File: src/rtl/kgp_risc_pkg.sv
// Shared encodings for the multi-cycle control unit: FSM states, opcodes,
// function codes and the mux select values driven toward the datapath.
package kgp_risc_pkg;

  typedef enum logic [2:0] {
    S_IDLE   = 3'd0,
    S_FETCH  = 3'd1,
    S_DECODE = 3'd2,
    S_EXEC   = 3'd3,
    S_MEM    = 3'd4,
    S_WB     = 3'd5,
    S_HALT   = 3'd6
  } state_t;

  localparam logic [2:0] OP_ALU  = 3'b000;
  localparam logic [2:0] OP_IMM  = 3'b001;
  localparam logic [2:0] OP_MEM  = 3'b010;
  localparam logic [2:0] OP_BR   = 3'b011;
  localparam logic [2:0] OP_JR   = 3'b100;
  localparam logic [2:0] OP_BRS  = 3'b101;
  localparam logic [2:0] OP_RSV  = 3'b110;
  localparam logic [2:0] OP_HALT = 3'b111;

  // Flag-based branches (OP_BR)
  localparam logic [3:0] F_BR_ALWAYS = 4'd0;
  localparam logic [3:0] F_BR_LINK   = 4'd1;
  localparam logic [3:0] F_BR_CARRY  = 4'd2;
  localparam logic [3:0] F_BR_NCARRY = 4'd3;

  // Register-sign branches (OP_BRS)
  localparam logic [3:0] F_BS_ZERO  = 4'd0;
  localparam logic [3:0] F_BS_NZERO = 4'd1;
  localparam logic [3:0] F_BS_NEG   = 4'd2;
  localparam logic [3:0] F_BS_POS   = 4'd3;

  localparam logic [1:0] PC_SEL_INC   = 2'd0;
  localparam logic [1:0] PC_SEL_LABEL = 2'd1;
  localparam logic [1:0] PC_SEL_RS    = 2'd2;

  localparam logic [1:0] RF_WSEL_ALU  = 2'd0;
  localparam logic [1:0] RF_WSEL_MEM  = 2'd1;
  localparam logic [1:0] RF_WSEL_LINK = 2'd2;

  function automatic logic is_flow_op(input logic [2:0] op);
    return (op == OP_BR) || (op == OP_JR) || (op == OP_BRS);
  endfunction

endpackage

File: src/rtl/branch_cond.sv
// Branch-condition evaluation: decides whether a control-flow instruction is
// taken and flags function codes that have no defined meaning.
module branch_cond
  import kgp_risc_pkg::*;
(
  input  logic [2:0] opcode,
  input  logic [3:0] func,
  input  logic       carry,
  input  logic       rs_zero,
  input  logic       rs_neg,
  output logic       taken,
  output logic       illegal
);

  always_comb begin
    taken   = 1'b0;
    illegal = 1'b0;
    case (opcode)
      OP_BR: begin
        case (func)
          F_BR_ALWAYS, F_BR_LINK: taken = 1'b1;
          F_BR_CARRY:             taken = carry;
          F_BR_NCARRY:            taken = !carry;
          default:                illegal = 1'b1;
        endcase
      end
      OP_JR: taken = 1'b1;
      OP_BRS: begin
        case (func)
          F_BS_ZERO:  taken = rs_zero;
          F_BS_NZERO: taken = !rs_zero;
          F_BS_NEG:   taken = rs_neg;
          F_BS_POS:   taken = !rs_neg && !rs_zero;
          default:    illegal = 1'b1;
        endcase
      end
      default: ;
    endcase
  end

endmodule

File: src/rtl/multi_cycle_ctrl.sv
// Multi-cycle processor control FSM: sequences fetch/decode/execute/memory/
// writeback and drives datapath strobes from the state and latched fields.
module multi_cycle_ctrl
  import kgp_risc_pkg::*;
#(
  parameter int TIMEOUT = 15
) (
  input  logic       clk,
  input  logic       rst_n,
  input  logic       start,
  input  logic [2:0] opcode,
  input  logic [3:0] func,
  input  logic       carry,
  input  logic       rs_zero,
  input  logic       rs_neg,
  input  logic       dmem_ack,
  output logic       ir_we,
  output logic       pc_we,
  output logic       rf_we,
  output logic       alu_b_sel,
  output logic       flag_we,
  output logic       dmem_req,
  output logic       dmem_we,
  output logic [1:0] pc_sel,
  output logic [1:0] rf_wsel,
  output logic [2:0] state,
  output logic       halted,
  output logic       err
);

  localparam logic [3:0] WAIT_LAST = 4'(TIMEOUT - 1);

  state_t     cur_state, nxt_state;
  logic [2:0] op_q;
  logic [3:0] func_q;
  logic [3:0] wait_cnt;
  logic       taken, illegal;
  logic       mem_timeout, set_err;

  branch_cond u_branch_cond (
    .opcode  (op_q),
    .func    (func_q),
    .carry   (carry),
    .rs_zero (rs_zero),
    .rs_neg  (rs_neg),
    .taken   (taken),
    .illegal (illegal)
  );

  assign mem_timeout = (cur_state == S_MEM) && !dmem_ack && (wait_cnt == WAIT_LAST);
  assign set_err     = ((cur_state == S_EXEC) && (illegal || op_q == OP_RSV)) || mem_timeout;

  always_ff @(posedge clk or negedge rst_n) begin
    if (!rst_n) begin
      cur_state <= S_IDLE;
      op_q      <= '0;
      func_q    <= '0;
      wait_cnt  <= '0;
      err       <= 1'b0;
    end else begin
      cur_state <= nxt_state;
      if (cur_state == S_DECODE) begin
        op_q   <= opcode;
        func_q <= func;
      end
      if (cur_state == S_MEM && !dmem_ack) wait_cnt <= wait_cnt + 4'd1;
      else                                 wait_cnt <= '0;
      err <= err | set_err;
    end
  end

  always_comb begin
    nxt_state = cur_state;
    case (cur_state)
      S_IDLE:   if (start) nxt_state = S_FETCH;
      S_FETCH:  nxt_state = S_DECODE;
      S_DECODE: nxt_state = S_EXEC;
      S_EXEC: begin
        case (op_q)
          OP_ALU, OP_IMM: nxt_state = S_WB;
          OP_MEM:         nxt_state = S_MEM;
          OP_HALT:        nxt_state = S_HALT;
          default:        nxt_state = S_FETCH;
        endcase
      end
      S_MEM: begin
        if (dmem_ack)         nxt_state = func_q[0] ? S_FETCH : S_WB;
        else if (mem_timeout) nxt_state = S_HALT;
      end
      S_WB:    nxt_state = S_FETCH;
      S_HALT:  nxt_state = S_HALT;
      default: nxt_state = S_IDLE;
    endcase
  end

  // Memory handshake: dmem_req (with dmem_we) is held every MEM cycle until
  // the cycle in which dmem_ack is also high; that cycle completes the access.
  always_comb begin
    ir_we     = 1'b0;
    pc_we     = 1'b0;
    rf_we     = 1'b0;
    alu_b_sel = 1'b0;
    flag_we   = 1'b0;
    dmem_req  = 1'b0;
    dmem_we   = 1'b0;
    pc_sel    = PC_SEL_INC;
    rf_wsel   = RF_WSEL_ALU;
    case (cur_state)
      S_FETCH: ir_we = 1'b1;
      S_EXEC: begin
        if (op_q == OP_ALU || op_q == OP_IMM) flag_we = 1'b1;
        if (op_q == OP_IMM || op_q == OP_MEM) alu_b_sel = 1'b1;
        if (is_flow_op(op_q) || op_q == OP_RSV) begin
          pc_we = 1'b1;
          if (taken) pc_sel = (op_q == OP_JR) ? PC_SEL_RS : PC_SEL_LABEL;
        end
        if (op_q == OP_BR && func_q == F_BR_LINK) begin
          rf_we   = 1'b1;
          rf_wsel = RF_WSEL_LINK;
        end
      end
      S_MEM: begin
        dmem_req = 1'b1;
        dmem_we  = func_q[0];
        pc_we    = dmem_ack && func_q[0];
      end
      S_WB: begin
        rf_we   = 1'b1;
        rf_wsel = (op_q == OP_MEM) ? RF_WSEL_MEM : RF_WSEL_ALU;
        pc_we   = 1'b1;
      end
      default: ;
    endcase
  end

  assign state  = cur_state;
  assign halted = (cur_state == S_HALT);

endmodule
File: config.mk
export PLATFORM = asap7
export DESIGN_NAME = multi_cycle_ctrl
export DESIGN_NICKNAME = d
export VERILOG_FILES = /design/src/rtl/kgp_risc_pkg.sv /design/src/rtl/branch_cond.sv /design/src/rtl/multi_cycle_ctrl.sv
export SDC_FILE = /design/constraint.sdc
export NUM_CORES = 1
export LEC_CHECK = 0
export BUFFER_PORTS_ARGS = -buffer_cell BUFx3_ASAP7_75t_R
export CORE_MARGIN = 1
export CORE_UTILIZATION = 53
export CORNER = TC
export CTS_CLUSTER_DIAMETER = 30
export DETAILED_ROUTE_END_ITERATION = 7
export PLACE_DENSITY = 0.9
export SLEW_MARGIN = 20
export SYNTH_ARGS = -nofsm -noshare
export SYNTH_HDL_FRONTEND = slang
export SYNTH_SLANG_ARGS = --single-unit
File: constraint.sdc
# times in ps, capacitances in fF
create_clock -name clk -period 260 [get_ports clk]
set_clock_uncertainty 10 [all_clocks]
set_input_delay 26 -clock clk [delete_from_list [all_inputs] [get_ports clk]]
set_output_delay 26 -clock clk [all_outputs]
set_load 1 [all_outputs]
* Word-level counts from Yosys, hierarchy flattened
Cells that the tools add are included. W data, S select, Z words.
Operators by class: muxes and demuxes 30, bitwise logic cells 1, equality and inequality tests 19, add/subtract/negate cells 1, reduce and logical (&&, ||, !) cells 25
Operator list (count):
- $eq A3 B3 Y1 const B | 7
- $pmux W3 S7 | 1
- $eq A3 B2 Y1 const B | 4
- $mux W1 | 12
- $mux W3 | 4
- $mux W2 | 5
- $pmux W1 S3 | 3
- $pmux W3 S3 | 1
- $eq A4 B2 Y1 const B | 2
- $logic_or A1 B1 Y1 | 7
- $eq A3 B1 Y1 const B | 2
- $logic_and A1 B1 Y1 | 6
- $logic_not A3 Y1 | 2
- $reduce_or A2 Y1 | 3
- $add A4 B1 Y4 const B | 1
- $eq A4 B1 Y1 const B | 1
- $eq A4 B4 Y1 const B | 1
- $logic_not A1 Y1 | 4
- $logic_not A4 Y1 | 1
- $mux W4 | 1
- $pmux W1 S4 | 1
- $pmux W2 S2 | 1
- $reduce_or A4 Y1 | 1
- $ne A3 B3 Y1 const B | 1
- 4 further kinds | 4
Storage, ports and cells: output and inout port bits 16, input bits 14, flip-flop bits (word level) 15, word-level logic and storage cells 81

* Depth between registers and ports, before layout
Gate-level depths: netlist of run 1.
depth after elaboration 8, mapped depth 5, mapped depth without buffers 4

* Hierarchy
A second synthesis of run 1 with hierarchy kept.
Unflattened totals: cells, all modules 118, area total of the unflattened synthesis 15.571 µm²
By module, submodules not included:
- multi_cycle_ctrl | times used 1, area an instance 13.953 µm², sequential area each 5.686 µm², cells an instance 101
- branch_cond | times used 1, area an instance 1.618 µm², sequential area each 0.000 µm², cells an instance 17

* Worst setup path after synthesis of run 1
Ideal clock, no wire load.
kind flip-flop to output port, start point register func_q[0], end point output rf_we, path slack 37.0 ps, arrival time 187.0 ps, stages on the path, launching flop included 5, path buffers 0, path through DFFASRHQNx1 -> INVx1 -> AND4x1 -> AND3x4 -> OR2x6
Between the ends: word-level cells in the longest chain between the ends 4
RTL lines:
- start: declaration | line multi_cycle_ctrl.sv:35 | logic [3:0] func_q;
- start signal: assignment | line multi_cycle_ctrl.sv:64 | func_q <= func;
- $eq A4 B1 Y1 | line multi_cycle_ctrl.sv:117 | if (op_q == OP_BR && func_q == F_BR_LINK) begin
- $logic_and A1 B1 Y1 | line multi_cycle_ctrl.sv:117
- $mux W1 | line multi_cycle_ctrl.sv:117
- $pmux W1 S2 | line multi_cycle_ctrl.sv:108 | case (cur_state)
- end: declaration | line multi_cycle_ctrl.sv:19 | output logic rf_we,
No other way between the ends.

* Final worst setup path of run 1
start point register op_q[0], end point output pc_sel[0]
Between the ends: word-level cells in the longest chain between the ends 6
RTL lines:
- start: declaration | line multi_cycle_ctrl.sv:34 | logic [2:0] op_q;
- start signal: assignment | line multi_cycle_ctrl.sv:63 | op_q <= opcode;
- parallel branches: the longest is 4 deep, another holds $eq A3 B3 Y1
- $mux W2 (*) | line multi_cycle_ctrl.sv:113 | if (is_flow_op(op_q) || op_q == OP_RSV) begin
- $mux W2 (*) | line multi_cycle_ctrl.sv:108
- end: declaration | line multi_cycle_ctrl.sv:24 | output logic [1:0] pc_sel,
Mark *: on every way between the ends.

==> impl_metrics.env, run 1 <==
export IMPL_fp_coreArea_um2=27.4
export IMPL_worst_pin_slew_ps=66.0
export IMPL_syn_area_um2=15.6
export IMPL_clock_sinks=15
export IMPL_root_buffer="BUFx2"
export IMPL_violations="negative setup slack"
export IMPL_ys_seq_elements=15
export IMPL_worstPathMaxFanout=5
export IMPL_initial_core_util_pct=56.8
export IMPL_area_growth_pct=45.6
export IMPL_cp_cell_sequence="BUFx6f > NOR2x2 > BUFx3 > AND4x1 > OA211x2 > BUFx3"
export IMPL_synth_top_area_share_pct=36.5
export IMPL_die_w_um=7.42
export IMPL_layout_nets=197
export IMPL_clockBufferDepth=2
export IMPL_vdd_drop_max_v=0.0129
export IMPL_firstDrtPassIters=3
export IMPL_hold_worst_slack_ps=2.70
export IMPL_rsz0062_at_grt="true"
export IMPL_clk_latency_ps=43
export IMPL_ios=30
export IMPL_layout_min_cycle_time_ps=287
export IMPL_fp_dieArea_um2=55.1
export IMPL_crit_path_frequent_cell="BUFx3"
export IMPL_drt_iter0_markers=29
export IMPL_final_util_pct=82.7
export IMPL_fmax_ghz=3.48
export IMPL_antennaDiodeCount=0
export IMPL_maxSlewHeadroom_pct=79.4
export IMPL_overflow=0
export IMPL_setup_slack_ps=-27.5
export IMPL_slowest_stage="DFFASRHQNx1"
export IMPL_synthArstFlopShare_pct=100
export IMPL_grt_pass1_wl_um=571
export IMPL_layout_commonest_cell="BUFx3"
export IMPL_finalHoldViolCount=0
export IMPL_clk_pin_slew_ps=27
export IMPL_startpoint="op_q[0]"
export IMPL_worstPathArrival_ps=251
export IMPL_worst_path_largest_cell_delay_ps=70
export IMPL_cts_max_level=1
export IMPL_power_w=0.000521
export IMPL_syn_instance_count=109
export IMPL_grt_max_degree=16
export IMPL_grt_pass1_vias=1267
export IMPL_ys_seq_area_share_pct=36.5
export IMPL_routed_wl_um=332
export IMPL_gp_congestion=0.463
export IMPL_rows=19
export IMPL_numCtsBuffers=3
export IMPL_syn_avg_cell_area_um2=0.143
export IMPL_yosysTopAreaCell="DFFASRHQNx1"
export IMPL_crit_path_end_kind="primary output"
export IMPL_chipHeight_um=7.42
export IMPL_vias=1309
export IMPL_finalCritPeriodShare_pct=111
export IMPL_dp_hpwl_um=237
export IMPL_mostFrequentLayoutCells="46 x BUFx3, 15 x DFFASRHQNx1, 15 x TIEHIx1"
export IMPL_drt_antenna_violating_nets=0
export IMPL_min_path_type="primary input to async pin"
export IMPL_r2r_start="op_q[1]"
export IMPL_ys_flop_type="DFFASRHQNx1"
export IMPL_drc_errors=0
export IMPL_maxSlewViolCount=0
export IMPL_required_ps=224
export IMPL_setup_viol=8
export IMPL_leakagePower_nw=20.2
export IMPL_ys_types=33
export IMPL_wl_per_cell_um=1.51
export IMPL_yosysWarnings=1
export IMPL_cts_tree="done"
export IMPL_ys_top_cells_by_area="DFFASRHQNx1 37%, AO21x1 6.2%, AND2x2 5.6%, XOR2x2 5.1%, AND3x1 5.1%"
export IMPL_status="finished with violations"
export IMPL_nFillCells=115
export IMPL_drive_gt1_share_pct=54.9
export IMPL_crit_type="flip-flop to primary output"
export IMPL_cap_violations=0
export IMPL_grt_total_usage_pct=7.69
export IMPL_portBuffers=29
export IMPL_viasPerCell=5.95
export IMPL_startpoint_type="flip-flop"
export IMPL_power_density_nw_per_um2=23000
through the flow:
step / TNS, ps / setup WS, ps / cells / instance area [um2]
after floorplan: 0 / 37.0 / 123 / 16.2
after global placement: 0 / 17.0 / 193 / 19.9
after detailed placement: 0 / 12.7 / 193 / 19.9
after CTS: -130 / -25.3 / 216 / 22.2
after global routing: -185 / -34.7 / 220 / 22.7
final: -123 / -27.5 / 220 / 22.7
Yosys cell counts (2+ instances only):
cell         number
OR4x1             2
DFFASRHQNx1      15
OA211x2           2
OR2x2             2
NOR2x1            4
AND3x4            2
NOR2x2            2
BUFx6f            5
AND2x2           10
AO21x1           11
OR3x1             5
XOR2x2            5
AND4x1            5
INVx1             6
XNOR2x1           2
OA21x2            3
AND3x1            9
NAND2x1           4
worst max-delay path: cells and delay by family (launching register included):
kind	cells	cell delay, ps
buf+inv	3	66
simple gates	2	43
compound gates	1	28
flops	1	70
registers in the layout, summed over array words and instances (netlist names):
register / count
err: 1
wait_cnt: 4
state: 3
op_q: 3
func_q: 4
final timing paths:
path	end	slack, ps	cells past startpoint
max	pc_sel[0]	-27	6
min	func_q[1]	3	3
max reg2reg	err	7	7
min reg2reg	wait_cnt[2]	65	2
max in group asynchronous	state[2]	216	3
min in group clk	op_q[1]	4	3
timing repair:
item / CTS / global route
hold buffers: 5 / 0
resized for setup: 3 / 2
endpoints found under the setup margin: 9 / 11
setup buffers: 14 / 4
gates cloned: 0 / 0
pin swaps: 12 / 4
hold endpoints to repair: 18 / 0
cell families after synthesis:
| family | share of synthesized area [%] |
|---|---|
| AND/OR/NAND/NOR | 32.0 |
| flip-flops | 36.5 |
| AO/OA/AOI/OAI | 13.7 |
| other | 0.281 |
| XOR/XNOR | 8.43 |
| buffers and inverters | 9.08 |
cell type report:
type | instances | area [um2] | area share (%)
Tap cell | 38 | 1.11 | 4.89
Clock buffer | 4 | 0.292 | 1.29
Multi-Input combinational cell | 78 | 8.54 | 37.7
Sequential cell | 15 | 5.69 | 25.1
Timing Repair Buffer | 60 | 5.70 | 25.1
Inverter | 10 | 0.685 | 3.02
Tie cell | 15 | 0.656 | 2.89
power breakdown:
part | switching [W] | internal (W) | leakage [nW] | total [W]
combinational | 0.000156 | 0.000210 | 17.5 | 0.000366
sequential | 0.0000244 | 0.0000936 | 2.47 | 0.000118
clock | 0.0000214 | 0.0000157 | 0.273 | 0.0000370
total | 0.000202 | 0.000319 | 20.2 | 0.000521
metal layers:
metal / track usage, % / routed length (um) / vias to the layer above
M7: 0 / 0 / -
M6: 0 / 0 / 0
M5: 2.29 / 11 / 0
M4: 2.03 / 33 / 17
M3: 17.4 / 177 / 102
M2: 15.4 / 110 / 690
M1: - / - / 500
(Power assumes the default switching activity.)
==> run 2, diff against run 1 <==
PLACE_DENSITY = 0.8   (was 0.9)
REMOVE_ABC_BUFFERS = 1   (was unset)
==> run 2 against run 1 <==
Against the previous run: the run still ends with negative setup slack unresolved; largest cell class unchanged; global-route usage down 0.28 points; sequential power increased by 3%; highest routed layer unchanged; first-iteration DRC count is 72% lower; setup slack worse by 2.0 ps.
==> impl_metrics.env, run 2 (synthesis gave the netlist of run 1 again) <==
export IMPL_gp_congestion=0.472
export IMPL_nFillCells=141
export IMPL_slowest_stage="DFFASRHQNx1"
export IMPL_fp_coreArea_um2=27.4
export IMPL_finalHoldViolCount=0
export IMPL_mostFrequentLayoutCells="44 x BUFx3, 15 x DFFASRHQNx1, 15 x TIEHIx1"
export IMPL_cts_max_level=1
export IMPL_setup_viol=8
export IMPL_maxSlewHeadroom_pct=78.5
export IMPL_wl_per_cell_um=1.53
export IMPL_violations="negative setup slack"
export IMPL_portBuffers=29
export IMPL_power_density_nw_per_um2=23300
export IMPL_final_util_pct=81.7
export IMPL_drc_errors=0
export IMPL_numCtsBuffers=3
export IMPL_fp_dieArea_um2=55.1
export IMPL_required_ps=224
export IMPL_min_path_type="primary input to flip-flop"
export IMPL_leakagePower_nw=19.6
export IMPL_startpoint_type="flip-flop"
export IMPL_power_w=0.000521
export IMPL_drive_gt1_share_pct=54.5
export IMPL_root_buffer="BUFx2"
export IMPL_dpl_cell_area_um2=19.8
export IMPL_grt_max_degree=16
export IMPL_cap_violations=0
export IMPL_crit_path_end_kind="primary output"
export IMPL_place_ws_ps=22.0
export IMPL_top_regs="func_q: 4 flops, wait_cnt: 4 flops"
export IMPL_cts_tree="done"
export IMPL_hold_worst_slack_ps=2.22
export IMPL_crit_type="flip-flop to primary output"
export IMPL_ios=30
export IMPL_rsz0062_at_grt="true"
export IMPL_clk_latency_ps=44
export IMPL_worst_pin_slew_ps=68.8
export IMPL_worstPathMaxFanout=5
export IMPL_grt_pass1_vias=1211
export IMPL_clk_pin_slew_ps=29
export IMPL_firstDrtPassIters=2
export IMPL_layout_nets=193
export IMPL_area_growth_pct=43.9
export IMPL_fmax_ghz=3.46
export IMPL_routed_wl_um=330
export IMPL_clock_sinks=15
export IMPL_grt_total_usage_pct=7.41
export IMPL_finalCritPeriodShare_pct=111
export IMPL_setup_slack_ps=-29.4
export IMPL_chipHeight_um=7.42
export IMPL_status="finished with violations"
export IMPL_drt_antenna_violating_nets=0
export IMPL_die_w_um=7.42
export IMPL_initial_core_util_pct=56.8
export IMPL_maxSlewViolCount=0
export IMPL_stdcell_area_um2=22.4
export IMPL_vias=1272
export IMPL_layout_min_cycle_time_ps=289
export IMPL_antennaDiodeCount=0
export IMPL_viasPerCell=5.89
export IMPL_drt_iter0_markers=8
export IMPL_layout_commonest_cell="BUFx3"
export IMPL_worstPathArrival_ps=253
export IMPL_grt_pass1_wl_um=539
export IMPL_dp_hpwl_um=239
export IMPL_clockBufferDepth=2
export IMPL_worst_path_largest_cell_delay_ps=83
export IMPL_rows=19
export IMPL_overflow=0
export IMPL_vdd_drop_max_v=0.0145
export IMPL_cp_cell_sequence="INVx1 > AND4x1 > AND3x4 > OR2x6 > BUFx6f"
[run 2: changes by cell type in the layout (fill, tap and decap cells not counted)]
cell    delta
BUFx3      -2
BUFx6f     -2
AND2x2     -1
AND2x4     +1
BUFx10     +1
BUFx2      -1
INVx1      -1
INVx2      +1
[run 2: final cells by class]
cell class / count / area (um2) / area share, %
Multi-Input combinational cell: 78 / 8.60 / 38.4
Sequential cell: 15 / 5.69 / 25.4
Timing Repair Buffer: 56 / 5.23 / 23.4
Tap cell: 38 / 1.11 / 4.94
Inverter: 10 / 0.700 / 3.12
Tie cell: 15 / 0.656 / 2.93
Clock buffer: 4 / 0.423 / 1.89
[run 2: worst max-delay path, delay by kind of cell (launching register included)]
kind	cells	cell delay [ps]
buffers and inverters	2	41
flip-flops	1	83
AND/OR/NAND/NOR	3	85
[run 2: per-layer routing]
metal | global-route usage, % | vias up | wire (um)
M1 | - | 492 | -
M2 | 15.5 | 689 | 114
M3 | 16.0 | 73 | 173
M4 | 1.67 | 18 | 27
M5 | 2.81 | 0 | 15
M6 | 0 | 0 | 0
M7 | 0 | - | 0
[run 2: worst paths after layout]
path                       depth (start not counted)          end  slack (ps)         from
max in group asynchronous                          3      op_q[1]         214        rst_n
setup / recovery                                   5        rf_we         -29    func_q[0]
hold reg to reg                                    2  wait_cnt[2]          63  wait_cnt[2]
min in group asynchronous                          3     state[1]           3        rst_n
setup reg to reg                                   6    func_q[1]          21     state[0]
hold / removal                                     3      op_q[2]           2    opcode[2]
[run 2: through the flow]
stage          instances  TNS [ps]
6_report             216      -125
5_1_grt              216      -178
4_1_cts              213      -117
3_5_place_dp         193         0
3_3_place_gp         193         0
2_1_floorplan        118         0
[run 2: timing repair]
| action | 4_1_cts | 5_1_grt |
|---|---|---|
| setup buffers | 11 | 3 |
| endpoints found under the setup margin | 9 | 10 |
| hold endpoints to repair | 18 | 0 |
| pin swaps | 7 | 0 |
| resized for setup | 7 | 2 |
| hold buffers | 5 | 0 |
[run 2: power by group]
group          total [W]  switching (W)  internal (W)
Combinational   0.000348       0.000149      0.000199
Clock          0.0000509      0.0000229     0.0000279
Sequential      0.000122      0.0000288     0.0000936
Total           0.000521       0.000201      0.000320
==> run 3, diff against run 2 <==
HOLD_SLACK_MARGIN = 8.0   (was unset)
==> run 3 against run 2 <==
Against the previous run: the run still ends with negative setup slack unresolved; global-route usage up 0.19 points; cell count up 3.7%; register-to-register slack about the same; largest power group unchanged.
==> impl_metrics.env, run 3 (synthesis gave the netlist of run 1 again) <==
export IMPL_viasPerCell=5.80
export IMPL_clockBufferDepth=2
export IMPL_rows=19
export IMPL_gp_congestion=0.472
export IMPL_min_path_type="primary input to async pin"
export IMPL_drc_errors=0
export IMPL_rrSetupSlack_ps=22
export IMPL_portBuffers=29
export IMPL_setup_slack_ps=-30.2
export IMPL_multi_input_area_um2=8.60
export IMPL_layout_nets=201
export IMPL_tns_ps=-133
export IMPL_fp_dieArea_um2=55.1
export IMPL_cts_tree="done"
export IMPL_overflow=0
export IMPL_fp_coreArea_um2=27.4
export IMPL_dp_hpwl_um=239
export IMPL_worst_pin_slew_ps=68.8
export IMPL_rsz0062_at_grt="true"
export IMPL_clk_pin_slew_ps=29
export IMPL_crit_type="flip-flop to primary output"
export IMPL_r2r_end="func_q[1]"
export IMPL_clock_sinks=15
export IMPL_wl_per_cell_um=1.50
export IMPL_r2r_start="state[0]"
export IMPL_layout_min_cycle_time_ps=290
export IMPL_finalCritPeriodShare_pct=112
export IMPL_finalHoldViolCount=0
export IMPL_grt_total_usage_pct=7.60
export IMPL_vias=1299
export IMPL_ios=30
export IMPL_numCtsBuffers=3
export IMPL_ff_latch_area_um2=5.69
export IMPL_setup_viol=8
export IMPL_worstPathArrival_ps=254
export IMPL_grt_pass1_vias=1251
export IMPL_required_ps=224
export IMPL_dr_wl_m3_um=178
export IMPL_routed_wl_um=337
export IMPL_worstPathMaxFanout=5
export IMPL_grt_max_degree=16
export IMPL_firstDrtPassIters=2
export IMPL_wl_m4_um=27
export IMPL_drive_gt1_share_pct=56.5
export IMPL_grt_m4_usage_pct=1.52
export IMPL_area_growth_pct=47.7
export IMPL_initial_core_util_pct=56.8
export IMPL_maxSlewHeadroom_pct=78.5
export IMPL_status="finished with violations"
export IMPL_drt_iter0_markers=19
export IMPL_m3_usage_pct=16.7
export IMPL_fmax_ghz=3.45
export IMPL_leakagePower_nw=20.1
export IMPL_antennaDiodeCount=0
export IMPL_violations="negative setup slack"
export IMPL_clk_latency_ps=45
export IMPL_grt_pass1_wl_um=553
export IMPL_crit_path_end_kind="primary output"
export IMPL_dp_cells=193
export IMPL_maxSlewViolCount=0
export IMPL_r2r_cells=6
export IMPL_cap_violations=0
export IMPL_startpoint_type="flip-flop"
export IMPL_gr_max_usage_layer="M3"
export IMPL_top_regs="func_q: 4 flops, wait_cnt: 4 flops"
export IMPL_nFillCells=136
export IMPL_cts_max_level=1
export IMPL_layout_commonest_cell="BUFx3"
export IMPL_chipHeight_um=7.42
export IMPL_root_buffer="BUFx2"
export IMPL_final_cells=224
export IMPL_drt_antenna_violating_nets=0
export IMPL_wl_m2_um=115
export IMPL_globalRoutem2Util_pct=15.7
export IMPL_die_w_um=7.42
export IMPL_power_density_nw_per_um2=22800
export IMPL_mostFrequentLayoutCells="44 x BUFx3, 16 x BUFx2, 15 x DFFASRHQNx1, 15 x TIEHIx1, 11 x AO21x1"
export IMPL_vdd_drop_max_v=0.0144
==> run 3: changes by cell type in the layout (fill, tap and decap cells not counted), sizes merged <==
cell / before / now
BUF: 60 / 68
==> run 3: worst max-delay path by stage <==
stage	cells after the start	from	to	slack, ps
after floorplan	4	state[1]	pc_we	21
after global placement	5	op_q[0]	pc_sel[0]	23
after detailed placement	5	op_q[0]	pc_sel[0]	22
after CTS	5	func_q[0]	rf_we	-28
after global routing	5	func_q[0]	rf_we	-35
final	5	func_q[0]	rf_we	-30
==> run 3: cell type report <==
cell class	instances	area share, %
multi-input cells	78	37.4
clock buffers	4	1.84
flip-flops and latches	15	24.7
repair buffers	64	25.3
well taps	38	4.82
inverters	10	3.04
tie cells	15	2.85
==> run 3: stage by stage <==
stage               util (%)  power [W]  worst slack (ps)  instance area (um2)  hold slack [ps]
global route            83.8   0.000541             -35.1                 23.0             16.8
global placement        72.2   0.000401              23.0                 19.8             18.2
detailed placement      72.2   0.000405              22.0                 19.8             18.5
finish                  83.8   0.000524             -30.2                 23.0             17.1
floorplan                  -   0.000326              21.0                 15.5            -5.16
CTS                     82.7   0.000509             -28.4                 22.7             18.2
==> run 3: metal layers <==
metal | vias up | part of all wire [%]
M7 | - | 0
M3 | 78 | 53
M6 | 0 | 0
M4 | 18 | 8.0
M1 | 508 | -
M5 | 0 | 4.7
M2 | 695 | 34
==> run 3: critical path, cell delays in order (launching register included) <==
cell and delay (ps):
DFFASRHQNx1 84, INVx1 27, AND4x1 36, AND3x4 29, OR2x6 20, BUFx6f 14
==> run 3: report_power, final <==
group	switching [W]	leakage (nW)	internal [W]
Clock	0.0000236	0.512	0.0000279
Sequential	0.0000288	2.47	0.0000936
Combinational	0.000149	17.2	0.000200
==> run 3: what timing repair did <==
action / CTS / global route
hold buffers: 13 / 0
gates resized for setup: 7 / 2
setup endpoints to repair: 9 / 10
gates cloned: 0 / 0
pin swaps: 7 / 0
setup buffers: 11 / 3
endpoints found under the hold margin: 22 / 0
